===== src/rtl/seg_stream_arbiter.sv =====
// Frame-synchronous selector between the fixed- and adaptive-threshold segmentation streams.
// Changes source only on a vsync falling edge and reports frame completion and pixel-count errors.
module seg_stream_arbiter #(
  parameter int H_DISP      = 1440,
  parameter int V_DISP      = 1080,
  parameter int AUTO_TOGGLE = 0
) (
  input  logic       clk,
  input  logic       rst_n,
  input  logic       sel_req,
  input  logic       fix_hsync,
  input  logic       fix_vsync,
  input  logic [7:0] fix_data,
  input  logic       fix_de,
  input  logic       adp_hsync,
  input  logic       adp_vsync,
  input  logic [7:0] adp_data,
  input  logic       adp_de,
  output logic       out_hsync,
  output logic       out_vsync,
  output logic [7:0] out_data,
  output logic       out_de,
  output logic       out_src,
  output logic       frame_done,
  output logic       frame_err
);

  localparam int FRAME_PIX = H_DISP * V_DISP;
  localparam int CNT_W     = $clog2(FRAME_PIX + 1);
  localparam logic [CNT_W-1:0] FRAME_PIX_C = CNT_W'(FRAME_PIX);
  localparam logic [CNT_W-1:0] LAST_PIX_C  = CNT_W'(FRAME_PIX - 1);
  localparam logic [CNT_W-1:0] CNT_MAX     = '1;

  typedef enum logic [1:0] {
    ST_IDLE,
    ST_RUN,
    ST_SWITCH
  } state_e;

  state_e           state_q, state_d;
  logic             src_q, src_d;
  logic             fix_vs_q, adp_vs_q;
  logic [CNT_W-1:0] cnt_q, cnt_d, cnt_base;
  logic             clr_cnt, chk_frame;

  logic             hsync_d, vsync_d, de_d, done_d, err_d;
  logic [7:0]       data_d;

  logic fs_fix, fs_adp, fs_cur, fs_tgt, tgt;

  assign fs_fix = fix_vs_q & ~fix_vsync;
  assign fs_adp = adp_vs_q & ~adp_vsync;
  // Before the first lock there is no current source to toggle from, so IDLE follows sel_req.
  assign tgt    = (state_q != ST_IDLE && AUTO_TOGGLE != 0) ? ~src_q : sel_req;
  assign fs_cur = src_q ? fs_adp : fs_fix;
  assign fs_tgt = tgt   ? fs_adp : fs_fix;

  // NOTE: sequential state uses non-blocking assignments so every register samples pre-edge values.
  always_ff @(posedge clk or negedge rst_n) begin
    if (!rst_n) begin
      state_q  <= ST_IDLE;
      src_q    <= 1'b0;
      fix_vs_q <= 1'b0;
      adp_vs_q <= 1'b0;
    end else begin
      state_q  <= state_d;
      src_q    <= src_d;
      fix_vs_q <= fix_vsync;
      adp_vs_q <= adp_vsync;
    end
  end

  // NOTE: every combinational output gets a default first so no path infers a latch.
  always_comb begin
    state_d   = state_q;
    src_d     = src_q;
    clr_cnt   = 1'b0;
    chk_frame = 1'b0;
    unique case (state_q)
      ST_IDLE, ST_SWITCH: begin
        if (fs_tgt) begin
          state_d = ST_RUN;
          src_d   = tgt;
          clr_cnt = 1'b1;
        end
      end
      ST_RUN: begin
        if (fs_cur) begin
          chk_frame = 1'b1;
          if (tgt == src_q || fs_tgt) begin
            src_d   = tgt;
            clr_cnt = 1'b1;
          end else begin
            state_d = ST_SWITCH;
          end
        end
      end
      default: state_d = ST_IDLE;
    endcase
  end

  // Output is driven from the next state so the vsync-fall cycle of an accepted frame is forwarded.
  always_comb begin
    hsync_d = 1'b1;
    vsync_d = 1'b1;
    de_d    = 1'b0;
    data_d  = 8'h00;
    if (state_d == ST_RUN) begin
      hsync_d = src_d ? adp_hsync : fix_hsync;
      vsync_d = src_d ? adp_vsync : fix_vsync;
      de_d    = src_d ? adp_de    : fix_de;
      data_d  = src_d ? adp_data  : fix_data;
    end
    cnt_base = clr_cnt ? '0 : cnt_q;
    cnt_d    = (de_d && cnt_base != CNT_MAX) ? cnt_base + 1'b1 : cnt_base;
    done_d   = de_d && (cnt_base == LAST_PIX_C);
    err_d    = chk_frame && (cnt_q != FRAME_PIX_C);
  end

  always_ff @(posedge clk or negedge rst_n) begin
    if (!rst_n) begin
      out_hsync  <= 1'b1;
      out_vsync  <= 1'b1;
      out_de     <= 1'b0;
      out_data   <= 8'h00;
      frame_done <= 1'b0;
      frame_err  <= 1'b0;
      cnt_q      <= '0;
    end else begin
      out_hsync  <= hsync_d;
      out_vsync  <= vsync_d;
      out_de     <= de_d;
      out_data   <= data_d;
      frame_done <= done_d;
      frame_err  <= err_d;
      cnt_q      <= cnt_d;
    end
  end

  assign out_src = src_q;

endmodule


===== config.mk =====
export PLATFORM = ihp-sg13g2
export DESIGN_NAME = seg_stream_arbiter
export DESIGN_NICKNAME = d
export VERILOG_FILES = /design/src/rtl/seg_stream_arbiter.sv
export SDC_FILE = /design/constraint.sdc
export NUM_CORES = 1
export LEC_CHECK = 0
export BUFFER_PORTS_ARGS = -buffer_cell sg13g2_buf_2
export CAP_MARGIN = 15
export CORE_AREA = 18 18 120 123
export CTS_BUF_LIST = sg13g2_buf_8
export DETAILED_ROUTE_END_ITERATION = 7
export DIE_AREA = 0 0 138 141
export GPL_ROUTABILITY_DRIVEN = 0
export SYNTH_ARGS = -nofsm -noshare
export SYNTH_HDL_FRONTEND = slang
export SYNTH_SLANG_ARGS = --single-unit

===== constraint.sdc =====
create_clock -name clk -period 1.5 [get_ports clk]
set_input_delay 0.075 -clock clk [delete_from_list [all_inputs] [get_ports clk]]
set_output_delay 0.075 -clock clk [all_outputs]
set_load 0.02 [all_outputs]

After elaboration in Yosys (flattened, before gate mapping) --
Cells that the tools add are included.
Word-level totals: bits in registers 39, bits of input ports 25, output and inout bits 14, logic and storage cells 55
Operators by class: add/sub/neg operators 1, equal/unequal tests 7, multiplexer cells 26, bitwise operators 4, reduce and logical (&&, ||, !) cells 6
Operator list (number):
- 21-bit 2-to-1 mux | 2
- 21-bit inequality test, second input constant | 2
- 21-bit by 1-bit adder with 21-bit output, second input constant | 1
- 21-bit == test, second input constant | 1
- 1-bit 2-to-1 mux | 16
- 8-bit 2-to-1 mux | 2
- 2-bit 2-to-1 mux | 3
- 2-bit by 1-bit == test with 1-bit output, second input constant | 2
- 1-bit case mux with 2 select lines | 2
- 2-bit case mux with 2 select lines | 1
- 1-bit logical AND | 3
- 1-bit AND | 2
- 2-bit == test, second input constant | 1
- 2-bit logical NOT | 1
- 1-bit NOT | 2
- 2-bit OR reduction | 1
- 1-bit == test | 1
- 1-bit logical OR | 1

Depth between registers and ports, before layout --
word-level depth 11, gate-level depth with buffers 10, mapped depth without buffers 7

Least setup slack after synthesis --
OpenSTA, ideal clock, no wires.
kind register -> register, start point reg fix_vs_q, end point reg cnt_q[10], setup time 0.122 ns, data arrival time 1.275 ns, required time 1.378 ns, slack 0.103 ns, cell stages (with the launch flop) 8, buffers on the path 1, clock period less this slack 1.397 ns, cells stage by stage dfrbpq_1 -> nor2b_1 -> nand2b_1 -> a221oi_1 -> mux2_1 -> buf_4 -> nor4_1 -> mux2_1
On the way: cells in the longest elaborated chain, start to end 10, elaborated cells on any way between the ends 24, classes of those cells add/sub: 1; eq/ne: 2; mux: 18; bitwise: 1; reduce/logical: 2
RTL lines:
- from (decl) | RTL line 42 | logic fix_vs_q, adp_vs_q;
- from (signal assigned) | RTL line 68 | fix_vs_q <= fix_vsync;
- 1-bit AND (*) | RTL line 51 | assign fs_fix = fix_vs_q & ~fix_vsync;
- parallel branches: the longest is 8 deep, another holds 21-bit by 1-bit adder with 21-bit output
- 21-bit 2-to-1 mux (*) | RTL line 115 | cnt_d = (de_d && cnt_base != CNT_MAX) ? cnt_base + 1'b1 : cnt_base;
- net cnt_d[10] | RTL line 43 | logic [CNT_W-1:0] cnt_q, cnt_d, cnt_base;
- to (signal assigned) | RTL line 136 | cnt_q <= cnt_d;
- to (decl) | RTL line 43
Mark *: on every way through the listed nets, which the timed path passes.

Final worst setup path --
Same ends and word-level chain as after synthesis.

==> out/results.tsv <==
stage	metric	value	unit
timing	fin_hold_ws	0.0761	ns
timing	fin_crit	1.42	ns
grt	grt_pass1_wl	12300	um
yosys	synthFlopType	dfrbpq_1	
critical_path	worstSetupPathType	flip-flop to flip-flop	
layout	final_cells	327	
timing	worst_slew_pin_slew	0.245	ns
yosys	synth_nets	269	
worst_hold_path	hp-class	input port to flip-flop	
layout	drive_gt1_share	22.0	%
status	status	completed	
timing	setup_viol	0	
detailed_routing	ant_nets	0	
floorplanning	die_area	0.0195	mm2
layout	fin_nets	353	
clock_tree	clkSinkCount	39	
layout	n_antenna_cell	0	
yosys	yosysSeqAreaShare	47.6	%
clock_tree	clock_latency	0.17	ns
floorplanning	num_rows	27	
critical_path	crit_path_end_kind	flip-flop	
yosys	post-synth-top-count-cell	dfrbpq_1	
detailed_routing	num_vias	2005	
grt	grt_overflow	0	
yosys	synth.area.top_cells	dfrbpq_1, mux2_1, nor2_1	
grt	antenna_found_initial	0	
grt	grt_pass1_vias	2033	
pwr	power_density	618	mW/mm2
timing	skew	0.00313	ns
layout	final_area	0.00483	mm2
critical_path	worstPathRequired	1.55	ns
placement	hpwl	5710	um
critical_path	cp.arrival	1.47	ns
timing	slew_violations	0	
run	drv_cap	0	
clock_tree	cts_tree	built	
floorplanning	die_w	138	um
critical_path	crit_buf_inv	0	
critical_path	critPathMaxFanout	4	
critical_path	critPathMaxStageDelay	0.26	ns
critical_path	crit_family	multiplexers	
floorplanning	nWellTaps	0	
placement	placed_cells	306	
yosys	yosysWarningCount	1	
timing	max_slew_margin	90.2	%
detailed_routing	avgViaCountPerCell	6.13	
yosys	synth-seq-cells	39	
pwr	finalPower	0.00299	W
timing	rsz0062_at_grt	true	
layout	fin_util	46.5	%
timing	fin_crit_sh	94.5	%
grt	grtUsageTotal	5.63	%
floorplanning	io_pins	39	
clock_tree	clock_path_buffers	2	
detailed_routing	first_iter_violations	109	
yosys	yosysTopAreaCell	dfrbpq_1	
pwr	ir_drop	0.00533	V
layout	n_fill_cell	604	
detailed_routing	drt_wl_total	7510	um
critical_path	path_cells	nor2b_1, nand2b_1, a221oi_1, mux2_2, nor4_1, mux2_1	
yosys	synth_cells	244	
placement	placed_cell_area	0.00447	mm2
layout	synthToLayoutAreaGrowth	20.5	%
detailed_routing	routedWlPerCell	23.0	um
timing	max_freq	705	MHz
yosys	synth_area	0.00401	mm2
detailed_routing	wl_metal2	4350	um
detailed_routing	wl_metal4	135	um
floorplanning	die_height	141	um
critical_path	slowest_stage	mux2_2	
placement	portBuffers	38	
clock_tree	cts-root-buf	buf_8	
clock_tree	cts_made_buffers	9	
timing	drv_fanout	0	
yosys	yosysTopAreaCellShare	47.6	%
detailed_routing	route.detailed.drc	0	
pwr	p_leak	376	nW
yosys	synth_common_cells	dfrbpq_1, nor2_1, nand2_1, a21oi_1	
floorplanning	core_area	0.0104	mm2
clock_tree	clkTransAtPathRegs	0.03	ns
timing	hold_viol	0	
critical_path	worstSetupStartpointType	flip-flop	
grt	grt_start_max_net_pins	9	
yosys	yosys.cell_types.count	33	
detailed_routing	dr_wl_metal3	3030	um
floorplanning	initial_utilization	38.6	%
detailed_routing	firstDrtPassIters	4	
clock_tree	htree_levels	3	
yosys	avgSynthCellArea	16.4	um2
per-stage QoR:
stage | worst slack (ns) | setup TNS [ns]
finish | 0.0823 | 0
floorplan | 0.103 | 0
CTS | 0.0125 | 0
global route | -0.0205 | -0.0526
detailed placement | -0.0379 | -0.205
global placement | 0.0244 | 0
flip-flops by register name (all words and copies together), names as in the netlist:
name / cells
out_de: 1
out_data: 8
state_q: 2
fix_vs_q: 1
frame_err: 1
out_src: 1
cnt_q: 21
adp_vs_q: 1
out_hsync: 1
out_vsync: 1
frame_done: 1
final timing paths:
kind,end,start,depth (start not counted),slack (ns)
min in group asynchronous,out_de$_DFF_PN0_,rst_n,1,0.15
max in group asynchronous,cnt_q[16]$_DFF_PN0_,rst_n,3,0.88
worst min-delay path,out_data[0]$_DFF_PN0_,adp_data[0],3,0.08
worst max register to register,cnt_q[10]$_DFF_PN0_,fix_vs_q$_DFF_PN0_,6,0.08
worst max-delay path,cnt_q[10]$_DFF_PN0_,fix_vs_q$_DFF_PN0_,6,0.08
worst min register to register,cnt_q[7]$_DFF_PN0_,cnt_q[7]$_DFF_PN0_,2,0.31
kinds of logic (layout without fill, tap and decap cells):
family,after synthesis,in the layout,synth area share (%)
xor gates and xnor gates,3,3,1.09
AOI/OAI and AO/OA,32,32,7.96
muxes,16,16,7.24
and+or+nand+nor,130,130,30.0
DFF,39,39,47.6
buffers and inverters,24,107,6.11
worst min-delay path, stage by stage:
cell and delay, ns:
buf_2 0.06, nand2_1 0.03, a21oi_1 0.05
area by class of cell:
| class | count | area (um2) | area share, % |
|---|---|---|---|
| inverter | 12 | 78.0 | 1.61 |
| timing repair buffer | 85 | 758 | 15.7 |
| clock buffer | 9 | 212 | 4.39 |
| sequential | 39 | 1910 | 39.6 |
| multi-input combinational | 181 | 1870 | 38.6 |
| clock inverter | 1 | 5.44 | 0.113 |
power by group:
part	switching (W)	internal, W
registers	0.0000530	0.00160
clock network	0.000269	0.000442
logic	0.000351	0.000272
repair_timing:
item                                    4_1_cts  5_1_grt
endpoints found under the setup margin       13       24
hold buffers                                  0        2
pin swaps                                     1        4
gates resized for setup                       1        9
setup buffers                                 1        8
hold endpoints to repair                      0        2
layer usage:
layer,track usage (%),part of all wire (%),vias up
Metal4,0,1.8,0
Metal1,-,-,1044
Metal5,0,0,-
Metal2,15.4,58,924
Metal3,8.15,40,37
placed cells by master, fill, tap and decap left out:
cell type,instances
nor4_2,1
inv_8,1
mux2_2,1
dfrbpq_1,37
xnor2_1,1
nand3_1,11
buf_1,31
nor3_1,8
mux2_1,15
a221oi_1,3
inv_1,12
nand2b_1,13
nand2b_2,2
nor2_1,27
nor3_2,3
buf_8,11
dfrbpq_2,2
buf_2,50
nor2b_1,4
xor2_1,2
nor4_1,5
and3_1,1
and2_1,16
and4_2,1
a22oi_1,1
and4_1,3
nand3b_1,1
a21oi_1,17
nand4_1,11
o21ai_1,8
dlygate4sd3_1,2
or3_1,3
a21o_1,3
nand2_1,20
(Power assumes the default switching activity.)
